$ cat src/rtl/clk_div_bank_if.sv
// clk_div_bank_if: control, divisor-write and output bundle of the divider bank
interface clk_div_bank_if #(
  parameter int CHANNELS = 4,
  parameter int WIDTH = 22,
  parameter int CH_W = (CHANNELS > 1) ? $clog2(CHANNELS) : 1
);
  logic [CHANNELS-1:0] en;
  logic sync;
  logic wr_en;
  logic [CH_W-1:0] wr_ch;
  logic [WIDTH-1:0] wr_div;
  logic [CHANNELS-1:0] clk_out;
  logic [CHANNELS-1:0] stb;
  logic [CHANNELS-1:0] pending;
  modport master (output en, sync, wr_en, wr_ch, wr_div, input clk_out, stb, pending);
  modport slave (input en, sync, wr_en, wr_ch, wr_div, output clk_out, stb, pending);
endinterface

$ cat src/rtl/clk_div_bank.sv
// clk_div_bank: bank of square-wave dividers with shadowed divisors applied at terminal count
module clk_div_bank #(
  parameter int CHANNELS = 4,
  parameter int WIDTH = 22,
  parameter int CH_W = (CHANNELS > 1) ? $clog2(CHANNELS) : 1
) (
  input logic clk_in,
  input logic rst,
  clk_div_bank_if.slave bus
);
  logic [WIDTH-1:0] act [CHANNELS];
  logic [WIDTH-1:0] shd [CHANNELS];
  logic [WIDTH-1:0] cnt [CHANNELS];
  logic [CHANNELS-1:0] clk_q, stb_q, pend_q;
  always_ff @(posedge clk_in or posedge rst)
    if (rst) begin
      for (int i = 0; i < CHANNELS; i++) begin
        act[i] <= '0;
        shd[i] <= '0;
        cnt[i] <= '0;
      end
      clk_q <= '0;
      stb_q <= '0;
      pend_q <= '0;
    end else begin
      for (int i = 0; i < CHANNELS; i++) begin
        if (bus.sync || !bus.en[i]) begin
          cnt[i] <= '0;
          clk_q[i] <= 1'b0;
          stb_q[i] <= 1'b0;
          if (pend_q[i]) act[i] <= shd[i];
          pend_q[i] <= 1'b0;
        end else if (cnt[i] == act[i]) begin
          cnt[i] <= '0;
          clk_q[i] <= ~clk_q[i];
          stb_q[i] <= 1'b1;
          if (pend_q[i]) act[i] <= shd[i];
          pend_q[i] <= 1'b0;
        end else begin
          cnt[i] <= cnt[i] + WIDTH'(1);
          stb_q[i] <= 1'b0;
        end
        // a write lands last so it re-arms PENDING even when the old shadow was just consumed
        if (bus.wr_en && bus.wr_ch == CH_W'(i)) begin
          shd[i] <= bus.wr_div;
          pend_q[i] <= 1'b1;
        end
      end
    end
  assign bus.clk_out = clk_q;
  assign bus.stb = stb_q;
  assign bus.pending = pend_q;
endmodule

$ cat src/flat_wrapper.sv
// flat-port wrapper written by rule: the top's interface ports become plain ports
module clk_div_bank_flat 
#(
  parameter int CHANNELS = 4,
  parameter int WIDTH = 22,
  parameter int CH_W = (CHANNELS > 1) ? $clog2(CHANNELS) : 1
)
  (clk_in, rst, bus_en, bus_sync, bus_wr_en, bus_wr_ch, bus_wr_div, bus_clk_out, bus_stb, bus_pending);
  clk_div_bank_if #(.CHANNELS(CHANNELS), .WIDTH(WIDTH), .CH_W(CH_W)) bus_i ();
  input logic clk_in;
  input logic rst;
  input wire logic [$bits(bus_i.en)-1:0] bus_en;
  input wire logic [$bits(bus_i.sync)-1:0] bus_sync;
  input wire logic [$bits(bus_i.wr_en)-1:0] bus_wr_en;
  input wire logic [$bits(bus_i.wr_ch)-1:0] bus_wr_ch;
  input wire logic [$bits(bus_i.wr_div)-1:0] bus_wr_div;
  output wire logic [$bits(bus_i.clk_out)-1:0] bus_clk_out;
  output wire logic [$bits(bus_i.stb)-1:0] bus_stb;
  output wire logic [$bits(bus_i.pending)-1:0] bus_pending;
  assign bus_i.en = bus_en;
  assign bus_i.sync = bus_sync;
  assign bus_i.wr_en = bus_wr_en;
  assign bus_i.wr_ch = bus_wr_ch;
  assign bus_i.wr_div = bus_wr_div;
  assign bus_clk_out = bus_i.clk_out;
  assign bus_stb = bus_i.stb;
  assign bus_pending = bus_i.pending;
  clk_div_bank #(.CHANNELS(CHANNELS), .WIDTH(WIDTH), .CH_W(CH_W)) u_core (.clk_in(clk_in), .rst(rst), .bus(bus_i));
endmodule
$ cat config.mk
export PLATFORM = ihp-sg13g2
export DESIGN_NAME = clk_div_bank_flat
export DESIGN_NICKNAME = d
export VERILOG_FILES = /design/src/rtl/clk_div_bank_if.sv /design/src/rtl/clk_div_bank.sv /design/src/flat_wrapper.sv
export SDC_FILE = /design/constraint.sdc
export NUM_CORES = 1
export LEC_CHECK = 0
export BUFFER_PORTS_ARGS = -buffer_cell sg13g2_buf_2
export CAP_MARGIN = 40
export CELL_PAD_IN_SITES_DETAIL_PLACEMENT = 1
export CELL_PAD_IN_SITES_GLOBAL_PLACEMENT = 1
export CORE_MARGIN = 17
export CORE_UTILIZATION = 46
export CTS_CLUSTER_DIAMETER = 120
export DETAILED_ROUTE_END_ITERATION = 6
export GPL_ROUTABILITY_DRIVEN = 0
export PLACE_DENSITY_LB_ADDON = 0.1
export SLEW_MARGIN = 20
export SYNTH_ARGS = -nofsm -noshare
export SYNTH_HDL_FRONTEND = slang
export SYNTH_SLANG_ARGS = --single-unit
$ cat constraint.sdc
create_clock -name clk_in -period 5.9 [get_ports clk_in]
set_input_delay 1.18 -clock clk_in [delete_from_list [all_inputs] [get_ports clk_in]]
set_output_delay 1.18 -clock clk_in [all_outputs]
set_load 0.01 [all_outputs]
# == Word-level counts from Yosys, hierarchy flattened ==
# Cells that the tools add are included.
# op_classes
add_sub_neg,4
n_eq_ne,7
muxes,48
bitwise_logic,4
n_reduce_logical,21
# ops
op,count
22-bit 2-to-1 mux,20
"22-bit by 1-bit adder with 22-bit output, second input constant",4
22-bit == test,4
1-bit 2-to-1 mux,28
3-bit nonzero test,4
2-bit nonzero test,4
"2-bit == test, second input constant",2
1-bit logical AND,4
1-bit zero test,4
1-bit logical OR,4
1-bit inverter,4
"2-bit by 1-bit == test with 1-bit output, second input constant",1
2-bit zero test,1
# word_totals
regBits,276
inputBits,32
wordCells,105

# == Depth between registers and ports, before layout ==
# Gate-level depths: netlist of run 1.
# depth
ltp_word,4
mapped_depth,9
depth_no_buf,5

# == Worst setup path before layout of run 1 ==
# No wires, ideal clock.
# synth_timing
path_type,input port to flip-flop
from,input bus_wr_ch[0]
to,register u_core.shd[53] (netlist bit)
setup_time_ps,122
arrival_time_ps,1923
slack_ps,3856
cell_stages,4
n_path_buf,1
cell_sequence,inv_1 -> nor3_1 -> buf_1 -> mux2_1
# synth_via
elab_chain_len,2
# synth_rtl
item,line_no,rtl
start: declaration,flat_wrapper.sv:15,input wire logic [$bits(bus_i.wr_ch)-1:0] bus_wr_ch;
2-bit by 1-bit == test with 1-bit output,clk_div_bank.sv:44,if (bus.wr_en && bus.wr_ch == CH_W'(i)) begin
1-bit logical AND,clk_div_bank.sv:44,
end signal: indexed assignment,clk_div_bank.sv:45,shd[i] <= bus.wr_div;
end: declaration,clk_div_bank.sv:12,logic [WIDTH-1:0] shd [CHANNELS];
# Every way passes these cells.
# A chain may end at the register's enable or synchronous reset.

==> results of run 1 <==
[sequential cells by signal, indices dropped and copies added, names as in the netlist]
register and count:
u_core.cnt 88, u_core.shd 88, u_core.bus.pending 4, u_core.act 88, u_core.bus.stb 4, u_core.bus.clk_out 4
[per-layer routing]
layer	routed length [um]	GRT usage [%]	share of wire, %
Metal2	28500	22.4	55
Metal5	0	0	0
Metal4	703	0.0167	1.4
Metal3	22900	13.8	44
[synth_stat cells, types with 5 or more instances]
cell / instances
nor2b_1: 6
xor2_1: 47
buf_8: 15
dfrbpq_1: 276
buf_1: 84
nor2_1: 101
nand2_1: 34
nor4_1: 11
nand4_1: 130
nand2b_1: 5
nand3b_1: 177
nor3_1: 10
inv_1: 19
o21ai_1: 5
buf_4: 7
mux2_1: 92
a22oi_1: 88
and2_1: 101
buf_2: 49
and4_1: 5
xnor2_1: 124
nand3_1: 115
[stage by stage]
step           worst slack, ps  total power (W)
2_1_floorplan             2160          0.00313
3_3_place_gp              2960          0.00322
3_5_place_dp              2940          0.00323
4_1_cts                   3270          0.00490
5_1_grt                   3180          0.00502
6_report                  3310          0.00488
[cells by family after synthesis]
| family | share of synthesized area [%] |
|---|---|
| xor+xnor | 9.03 |
| buf+inv | 5.87 |
| mux | 6.08 |
| compound gates | 3.86 |
| simple gates | 25.9 |
| flops | 49.2 |
[layout by cell type (no fill, tap or decap), types with 9 or more instances in the layout]
| cell | Yosys | routed |
|---|---|---|
| nor3_1 | 10 | 10 |
| buf_1 | 84 | 185 |
| dfrbpq_1 | 276 | 276 |
| xnor2_1 | 124 | 124 |
| inv_1 | 19 | 18 |
| nand2_1 | 34 | 34 |
| nand4_1 | 130 | 130 |
| nand3b_1 | 177 | 177 |
| buf_8 | 15 | 9 |
| buf_16 | 0 | 40 |
| nor2_1 | 101 | 101 |
| xor2_1 | 47 | 47 |
| nor4_1 | 11 | 11 |
| mux2_1 | 92 | 92 |
| and2_1 | 101 | 101 |
| buf_2 | 49 | 43 |
| a22oi_1 | 88 | 88 |
| nand3_1 | 115 | 115 |
[worst max path at each step]
stage                     start  slack, ps  depth (start not counted)              to
after floorplan             rst       2160                          1   u_core.act[0]
after global placement      rst       2960                          8  u_core.cnt[46]
after detailed placement    rst       2940                          8  u_core.cnt[46]
after CTS                   rst       3270                          8  u_core.cnt[46]
after global routing        rst       3180                          8  u_core.cnt[46]
final                       rst       3310                          8  u_core.cnt[46]
[worst register-to-register path: cells and delay by family, from the launching register on]
kind	cells	stage delay (ps)
XOR/XNOR	1	150
flip-flops	1	270
AND/OR/NAND/NOR	4	1070
buffers and inverters	3	620
[final cells by class]
type                            count  area share (%)
Sequential cell                   276            45.5
Multi-Input combinational cell   1066            41.5
Clock buffer                       49            6.82
Timing Repair Buffer              228            5.83
Inverter                           19           0.354
Clock inverter                      1          0.0366
[power by group through the flow]
| stage | Clock (W) | Sequential [W] | Combinational [W] |
|---|---|---|---|
| after floorplan | 0 | 0.00285 | 0.000281 |
| after global placement | 0 | 0.00288 | 0.000341 |
| after detailed placement | 0 | 0.00288 | 0.000355 |
| after CTS | 0.00168 | 0.00286 | 0.000357 |
| after global routing | 0.00175 | 0.00288 | 0.000393 |
| final | 0.00167 | 0.00286 | 0.000354 |
==> flow_metrics.env, run 1 <==
export IMPL_status="completed"
export IMPL_synth_flop_cell="dfrbpq_1"
export IMPL_core_area_um2=59000
export IMPL_area_delta_synth_final_pct=8.23
export IMPL_timing_fmax_ghz=0.386
export IMPL_relSlewSlack_pct=70.1
export IMPL_peakVddDrop_uv=5980
export IMPL_dp_hpwl_um=39300
export IMPL_start_kind="primary input"
export IMPL_antenna_left=0
export IMPL_port_buffer_count=43
export IMPL_die_area_um2=77500
export IMPL_stdcell_area_um2=29700
export IMPL_vias_per_cell=6.84
export IMPL_grt_max_degree=9
export IMPL_rsz0062_at_grt="false"
export IMPL_gr_total_overflow=0
export IMPL_syn_inst=1516
export IMPL_cts_sinks=276
export IMPL_end_kind="asynchronous set/reset pin"
export IMPL_switching_power_w=0.000861
export IMPL_drt_pre_antenna_iters=5
export IMPL_fanout_violations=0
export IMPL_clock_latency_ps=310
export IMPL_diodes=0
export IMPL_internal_power_w=0.00402
export IMPL_finish_net_count=1667
export IMPL_grt_pass1_vias=12116
export IMPL_fin_cells=1639
export IMPL_crit_buf_inv=8
export IMPL_max_stage_delay_ps=250
export IMPL_path_clk_slew_ps=30
export IMPL_pwr_share_comb_pct=7.3
export IMPL_clock_root_buffer="buf_8"
export IMPL_worst_ep_arrival_time_ps=2720
export IMPL_seq_power_share_pct=58.6
export IMPL_drc_errors=0
export IMPL_syn_area_um2=27500
export IMPL_critPathRequiredTime_ps=6030
export IMPL_rows=64
export IMPL_die_h_um=278
export IMPL_hp_start="u_core.shd[42]"
export IMPL_r2r_start="u_core.cnt[45]"
export IMPL_place_inst=1589
export IMPL_synth_top_area_share_pct=49.2
export IMPL_seq_area_frac_synth_pct=49.2
export IMPL_rr_worst_depth=8
export IMPL_cts_inserted_buffers=44
export IMPL_skew_ps=8.67
export IMPL_hold_viol=0
export IMPL_maxCapViolations=0
export IMPL_clockBufferDepth=3
export IMPL_drt_initial_drc_count=504
export IMPL_drive_gt1_share_pct=6.22
export IMPL_multiInputGateArea_um2=12300
export IMPL_vias=11212
export IMPL_ys_ff_latch=276
export IMPL_tightest_slew_ps=749
export IMPL_cp_cell_sequence="buf_2 -> inv_2 -> buf_1 -> buf_1 -> buf_1 -> buf_1 -> buf_1 -> buf_1"
export IMPL_syn_nets=1548
export IMPL_worst_hold_path_endpoint="u_core.shd[42]"
export IMPL_period_share_pct=43.9
export IMPL_post_dp_cell_area_um2=27700
export IMPL_cts_setup_buffers=0
export IMPL_htree_levels=3
export IMPL_p_per_area_nw_per_um2=164
export IMPL_nWellTaps=0
export IMPL_finalCriticalPeriod_ps=2590
export IMPL_post_drt_wl_per_cell_um=31.8
export IMPL_worstReg2RegEnd="u_core.act[64]"
export IMPL_cpMaxStageDelayCell="buf_1"
export IMPL_cp_top_family="buffers and inverters"
export IMPL_holdPathStages=1
export IMPL_wl_um=52000
export IMPL_p_clk_share_pct=34.2
export IMPL_synth_area_leader_cell="dfrbpq_1"
export IMPL_antenna_found_initial=0
export IMPL_ctsHoldBuffers=0
export IMPL_die_w_um=278
export IMPL_cts_repair_resized=0
export IMPL_critPathKind="primary input to asynchronous set/reset pin"
export IMPL_initial_utilization_pct=46.6
export IMPL_rrSetupSlack_ps=3660
export IMPL_hold_slack_ps=313
export IMPL_yosys_cell_types_count=29
export IMPL_maxSlewViolCount=0
export IMPL_worstPathMaxFanout=8
export IMPL_syn_avg_cell_area_um2=18.1
export IMPL_pin_count=44
export IMPL_hold_class="flop to flop"
export IMPL_path_common_cell="buf_1"
export IMPL_seqCellArea_um2=13500
export IMPL_setup_tns_ps=0
export IMPL_swShare_pct=17.6
export IMPL_grt_pass1_wl_um=82600
export IMPL_grt_usage_pct=8.84
export IMPL_cts_tree="built"
export IMPL_synth_warnings=1
export IMPL_fill_cells=3728
export IMPL_leakage_nw=1860
export IMPL_setup_violations=0
export IMPL_fin_util_pct=50.4
export IMPL_synthTopCellsByArea="dfrbpq_1 49%, nand3b_1 8.2%, xnor2_1 6.6%"
Note: power is estimated with default switching activity, not from simulation.
==> run 2: changes to the inputs <==
--- a/config.mk
+++ b/config.mk
@@ -5,12 +5,13 @@
 export SDC_FILE = /design/constraint.sdc
 export NUM_CORES = 1
 export LEC_CHECK = 0
+export ABC_AREA = 1
 export BUFFER_PORTS_ARGS = -buffer_cell sg13g2_buf_2
 export CAP_MARGIN = 40
 export CELL_PAD_IN_SITES_DETAIL_PLACEMENT = 1
 export CELL_PAD_IN_SITES_GLOBAL_PLACEMENT = 1
 export CORE_MARGIN = 17
-export CORE_UTILIZATION = 46
+export CORE_UTILIZATION = 45
 export CTS_CLUSTER_DIAMETER = 120
 export DETAILED_ROUTE_END_ITERATION = 6
 export GPL_ROUTABILITY_DRIVEN = 0
==> constraint.sdc (replaced) <==
create_clock -name clk_in -period 2.1 [get_ports clk_in]
set_input_delay 0.42 -clock clk_in [delete_from_list [all_inputs] [get_ports clk_in]]
set_output_delay 0.42 -clock clk_in [all_outputs]
set_load 0.01 [all_outputs]
==> run 2 against run 1 <==
Against the previous run: wire length decreased by 25%; combinational power rose to 2.9 times the previous value; sequential power rose to 3.0 times the previous value; hold slack worse by 33 ps; highest routed layer is now Metal5.
==> flow_metrics.env, run 2 <==
export IMPL_status="completed"
export IMPL_fin_util_pct=52.8
export IMPL_reg_top3="u_core.act x88, u_core.cnt x88, u_core.shd x88"
export IMPL_die_area_um2=64300
export IMPL_dp_hpwl_um=29400
export IMPL_drc_errors=0
export IMPL_leakage_nw=1440
export IMPL_wl_um=39000
export IMPL_port_buffer_count=43
export IMPL_clockBufferDepth=3
export IMPL_setup_violations=0
export IMPL_grt_pass1_vias=8855
export IMPL_htree_levels=3
export IMPL_cts_sinks=276
export IMPL_drt_initial_drc_count=316
export IMPL_cpMaxStageDelayCell="nand4_1"
export IMPL_rrSetupSlack_ps=80
export IMPL_path_common_cell="nor3_2"
export IMPL_diodes=0
export IMPL_relSlewSlack_pct=86.3
export IMPL_synthTopCellsByCount="276 x dfrbpq_1, 136 x nand2_1, 130 x nor2_1"
export IMPL_worst_ep_arrival_time_ps=2200
export IMPL_fanout_violations=0
export IMPL_synth_warnings=1
export IMPL_cts_inserted_buffers=44
export IMPL_skew_ps=6.56
export IMPL_grt_pass1_wl_um=60400
export IMPL_grt_max_degree=9
export IMPL_cts_tree="built"
export IMPL_finish_net_count=1371
export IMPL_nWellTaps=0
export IMPL_peakVddDrop_uv=24100
export IMPL_post_drt_wl_per_cell_um=29.1
export IMPL_initial_utilization_pct=46.0
export IMPL_synthTopCellsByArea="dfrbpq_1 62%, mux2_1 6.0%, nand2_1 4.6%"
export IMPL_clock_latency_ps=310
export IMPL_layout_cells_most_common="dfrbpq_1"
export IMPL_total_power_w=0.0141
export IMPL_period_share_pct=96.0
export IMPL_yosys_cell_types_count=24
export IMPL_finalCriticalPeriod_ps=2020
export IMPL_syn_avg_cell_area_um2=18.9
export IMPL_vias_per_cell=6.10
export IMPL_drive_gt1_share_pct=10.5
export IMPL_maxCapViolations=0
export IMPL_vias=8198
export IMPL_die_w_um=254
export IMPL_ctsHoldBuffers=0
export IMPL_critPathKind="flop to flop"
export IMPL_critPathRequiredTime_ps=2290
export IMPL_syn_nets=1182
export IMPL_crit_buf_inv=1
export IMPL_hold_class="flop to flop"
export IMPL_synth_top_area_share_pct=62.4
export IMPL_gr_total_overflow=0
export IMPL_start_kind="flop"
export IMPL_fill_cells=2921
export IMPL_maxSlewViolCount=0
export IMPL_yosysMostFrequentCell="dfrbpq_1"
export IMPL_syn_area_um2=21700
export IMPL_die_h_um=254
export IMPL_rows=57
export IMPL_synth_flop_cell="dfrbpq_1"
export IMPL_grt_usage_pct=7.98
export IMPL_worstPathMaxFanout=4
export IMPL_area_delta_synth_final_pct=14.9
export IMPL_synth_area_leader_cell="dfrbpq_1"
export IMPL_hold_viol=0
export IMPL_path_clk_slew_ps=30
export IMPL_cp_cell_sequence="nand2_2 -> nor3_2 -> nand4_1 -> nor3_2 -> nand4_1 -> nor3_2 -> nand4_1 -> nor3_2 -> buf_1 -> and2_1 -> nor2_1 -> nor2_1"
export IMPL_clock_root_buffer="buf_8"
export IMPL_cp_top_family="simple AND/OR/NAND/NOR gates"
export IMPL_final_cell_mix="273 x dfrbpq_1, 135 x nand2_1, 130 x nor2_1"
export IMPL_antenna_found_initial=0
export IMPL_rsz0062_at_grt="true"
export IMPL_core_area_um2=47200
export IMPL_ys_ff_latch=276
export IMPL_pin_count=44
export IMPL_drt_pre_antenna_iters=6
export IMPL_tightest_slew_ps=344
export IMPL_timing_fmax_ghz=0.496
export IMPL_syn_inst=1150
export IMPL_max_stage_delay_ps=220
export IMPL_p_per_area_nw_per_um2=567
export IMPL_seq_area_frac_synth_pct=62.4
export IMPL_antenna_left=0
export IMPL_end_kind="flop"
[run 2: timing repair]
item | 4_1_cts | 5_1_grt
endpoints found under the setup margin | 0 | 37
setup buffers | 0 | 28
gates resized for setup | 0 | 7
[run 2: cell type report]
class,count,area [um^2],share of cell area (%)
clock inverters,1,10.9,0.0437
clock buffers,49,2030,8.13
flip-flops and latches,276,13500,54.3
inverters,125,688,2.76
repair buffers,185,1480,5.93
multi-input cells,707,7190,28.9
[run 2: kinds of logic (layout without fill, tap and decap cells)]
logic type | after synthesis | after routing | share of synthesized area (%)
buffers and inverters | 167 | 360 | 4.56
multiplexers | 72 | 72 | 6.02
flip-flops | 276 | 276 | 62.4
AO/OA/AOI/OAI | 137 | 137 | 5.91
AND/OR/NAND/NOR | 433 | 433 | 16.8
XOR/XNOR | 65 | 65 | 4.35
[run 2: worst paths after layout]
kind	from	endpoint	depth (start not counted)
hold / removal	u_core.bus.clk_out[3]	u_core.bus.clk_out[3]	1
setup reg to reg	u_core.cnt[0]	u_core.cnt[20]	12
max in group asynchronous	rst	u_core.cnt[33]	5
setup / recovery	u_core.cnt[0]	u_core.cnt[20]	12
hold reg to reg	u_core.bus.clk_out[3]	u_core.bus.clk_out[3]	1
min in group asynchronous	rst	u_core.cnt[10]	2
[run 2: layer usage]
| layer | GRT usage (%) | wire, um | up-vias |
|---|---|---|---|
| Metal4 | 0 | 226 | 2 |
| Metal1 | - | - | 4410 |
| Metal3 | 12.9 | 17300 | 50 |
| Metal5 | 0 | 2 | - |
| Metal2 | 19.7 | 21500 | 3736 |
[run 2: worst register-to-register path, stage by stage (launching register included)]
cell and delay (ps):
dfrbpq_2 190, nand2_2 80, nor3_2 150, nand4_1 190, nor3_2 160, nand4_1 210
nor3_2 200, nand4_1 220, nor3_2 180, buf_1 120, and2_1 100, nor2_1 40
nor2_1 50
[run 2: where the power goes]
| part | switching (W) | total [W] | internal (W) |
|---|---|---|---|
| logic | 0.000490 | 0.00103 | 0.000542 |
| clock network | 0.00154 | 0.00462 | 0.00307 |
| registers | 0.000350 | 0.00849 | 0.00814 |
| total | 0.00238 | 0.0141 | 0.0118 |
[run 2: per-stage QoR]
step | instance area, um^2 | std cells | hold slack (ps) | TNS (ps) | setup slack [ps]
global placement | 22600 | 1265 | 269 | 0 | 197
global route | 24900 | 1343 | 274 | -164 | -80.0
finish | 24900 | 1343 | 280 | 0 | 84.0
detailed placement | 22600 | 1265 | 278 | 0 | 69.4
CTS | 24700 | 1315 | 273 | 0 | 57.4
floorplan | 21700 | 1150 | 268 | 0 | 264
==> run 3: changes to the inputs <==
--- a/config.mk
+++ b/config.mk
@@ -11,7 +11,7 @@
 export CELL_PAD_IN_SITES_DETAIL_PLACEMENT = 1
 export CELL_PAD_IN_SITES_GLOBAL_PLACEMENT = 1
 export CORE_MARGIN = 17
-export CORE_UTILIZATION = 45
+export CORE_UTILIZATION = 50
 export CTS_CLUSTER_DIAMETER = 120
 export DETAILED_ROUTE_END_ITERATION = 6
 export GPL_ROUTABILITY_DRIVEN = 0
==> constraint.sdc (replaced) <==
create_clock -name clk_in -period 1.93 [get_ports clk_in]
set_input_delay 0.386 -clock clk_in [delete_from_list [all_inputs] [get_ports clk_in]]
set_output_delay 0.386 -clock clk_in [all_outputs]
set_load 0.01 [all_outputs]
==> run 3 against run 2 <==
Against the previous run: the flow now finishes with violations (negative setup slack); sequential share of layout area decreased by 0.72 points; critical path depth stayed put; hold slack worse by 17 ps; clock power rose by 8.9%; utilization is 6.7 points higher; global-route usage increased by 0.91 points; non-clock buffer count is 33 higher; combinational power rose by 12%; die area shrank 8.7%; sequential cell count is the same; first-iteration DRC count increased by 32%; wire length grew 2.5%; largest power group unchanged.
==> flow_metrics.env, run 3 (same netlist as run 2, synthesis figures left out) <==
export IMPL_fanout_violations=0
export IMPL_finalCriticalPeriod_ps=1930
export IMPL_fill_cells=2567
export IMPL_drt_initial_drc_count=418
export IMPL_top_usage_layer="Metal2"
export IMPL_relSlewSlack_pct=86.5
export IMPL_hold_viol=0
export IMPL_die_w_um=242
export IMPL_drc_errors=0
export IMPL_grt_usage_pct=8.89
export IMPL_core_area_um2=42400
export IMPL_stdcell_area_um2=25300
export IMPL_worstPathMaxFanout=5
export IMPL_end_kind="flop"
export IMPL_worst_slack_ps=-3.33
export IMPL_cts_inserted_buffers=44
export IMPL_leakage_nw=1110
export IMPL_htree_levels=3
export IMPL_critPathKind="flop to flop"
export IMPL_crit_buf_inv=1
export IMPL_fin_cells=1376
export IMPL_max_stage_delay_ps=200
export IMPL_diodes=0
export IMPL_wl_metal4_um=687
export IMPL_wl_metal2_um=22200
export IMPL_peakVddDrop_uv=8250
export IMPL_gr_total_overflow=0
export IMPL_grt_pass1_vias=8846
export IMPL_dp_hpwl_um=29400
export IMPL_grt_pass1_wl_um=61000
export IMPL_clock_root_buffer="buf_8"
export IMPL_die_h_um=242
export IMPL_metal3_length_um=17100
export IMPL_rr_worst_depth=12
export IMPL_area_delta_synth_final_pct=16.6
export IMPL_layout_cells_most_common="dfrbpq_1"
export IMPL_violations="negative setup slack"
export IMPL_place_inst=1277
export IMPL_maxSlewViolCount=0
export IMPL_critPathRequiredTime_ps=2120
export IMPL_use_metal3_pct=14.1
export IMPL_timing_fmax_ghz=0.517
export IMPL_nWellTaps=0
export IMPL_reg_top3="u_core.act x88, u_core.cnt x88, u_core.shd x88"
export IMPL_rows=54
export IMPL_wl_um=40000
export IMPL_port_buffer_count=43
export IMPL_path_clk_slew_ps=30
export IMPL_hold_slack_ps=264
export IMPL_clock_latency_ps=310
export IMPL_grt_use_metal4_pct=0.163
export IMPL_post_dp_cell_area_um2=22800
export IMPL_initial_utilization_pct=51.1
export IMPL_cp_top_family="simple AND/OR/NAND/NOR gates"
export IMPL_vias=8375
export IMPL_rsz0062_at_grt="true"
export IMPL_skew_ps=7.63
export IMPL_antenna_found_initial=0
export IMPL_p_per_area_nw_per_um2=610
export IMPL_maxCapViolations=0
export IMPL_total_power_w=0.0154
export IMPL_cts_sinks=276
export IMPL_period_share_pct=100
export IMPL_cp_cell_sequence="nand2_2 -> nor3_2 -> nand4_1 -> nor3_2 -> nand4_1 -> nor3_2 -> nand4_1 -> nor3_2 -> nand3_1 -> buf_1 -> nand2_2 -> nor2_1"
export IMPL_antenna_left=0
export IMPL_holdPathStages=3
export IMPL_post_drt_wl_per_cell_um=29.1
export IMPL_worst_path_stages=12
export IMPL_tightest_slew_ps=338
export IMPL_vias_per_cell=6.09
export IMPL_pin_count=44
export IMPL_clockBufferDepth=3
export IMPL_grt_max_degree=9
export IMPL_die_area_um2=58700
export IMPL_metal2_usage_pct=22.2
export IMPL_cts_tree="built"
export IMPL_ctsHoldBuffers=0
export IMPL_cpMaxStageDelayCell="nor3_2"
export IMPL_worst_ep_arrival_time_ps=2120
export IMPL_finish_net_count=1404
export IMPL_hold_class="primary input to flop"
export IMPL_drt_pre_antenna_iters=4
export IMPL_status="complete, but fails checks"
export IMPL_path_common_cell="nor3_2"
export IMPL_final_cell_mix="266 x dfrbpq_1, 153 x buf_1, 132 x nand2_1"
export IMPL_drive_gt1_share_pct=11.6
export IMPL_setup_violations=1
export IMPL_start_kind="flop"
run 3: cell types whose count changed in the layout (fill, tap and decap cells not counted), sizes merged:
cell and delta:
buf +33
run 3: power breakdown:
| part | internal, W | total [W] | switching (W) |
|---|---|---|---|
| combinational | 0.000599 | 0.00115 | 0.000551 |
| clock | 0.00334 | 0.00503 | 0.00169 |
| sequential | 0.00886 | 0.00924 | 0.000382 |
| total | 0.0128 | 0.0154 | 0.00262 |
run 3: worst register-to-register path, stage by stage, from the launching register on:
cell and delay [ps]:
dfrbpq_2 190, nand2_2 70, nor3_2 160, nand4_1 170, nor3_2 140, nand4_1 190
nor3_2 170, nand4_1 190, nor3_2 200, nand3_1 160, buf_1 110, nand2_2 30
nor2_1 40
run 3: cell type report:
cell class / instances / area, um^2 / area share (%)
clock buffer: 49 / 2030 / 8.02
clock inverter: 1 / 10.9 / 0.0431
inverter: 125 / 689 / 2.73
multi-input combinational: 707 / 7240 / 28.6
sequential: 276 / 13500 / 53.6
timing repair buffer: 218 / 1780 / 7.03
run 3: what timing repair did:
action	4_1_cts	5_1_grt
pin swaps	1	22
endpoints found under the setup margin	2	73
setup buffers	2	47
resized for setup	0	20
run 3: worst paths after layout:
kind	to	start	slack [ps]
hold reg to reg	u_core.cnt[22]	u_core.cnt[22]	280
max in group asynchronous	u_core.shd[44]	rst	1020
min in group asynchronous	u_core.cnt[10]	rst	310
setup / recovery	u_core.cnt[20]	u_core.cnt[0]	-3
setup reg to reg	u_core.cnt[20]	u_core.cnt[0]	-3
hold / removal	u_core.bus.stb[3]	bus_en[3]	260
run 3: layer usage:
layer   share of wire (%)  vias up
Metal4                1.7        0
Metal3                 43       94
Metal1                  -     4464
Metal5                  0        -
Metal2                 56     3817
run 3: per-stage QoR:
step                      TNS [ps]  util (%)  setup slack (ps)
after floorplan                  0         -               128
after global placement           0      53.7              61.0
after detailed placement     -12.4      53.7             -12.4
after CTS                        0      58.6              24.2
after global routing          -883      59.6              -132
final                        -3.33      59.6             -3.33
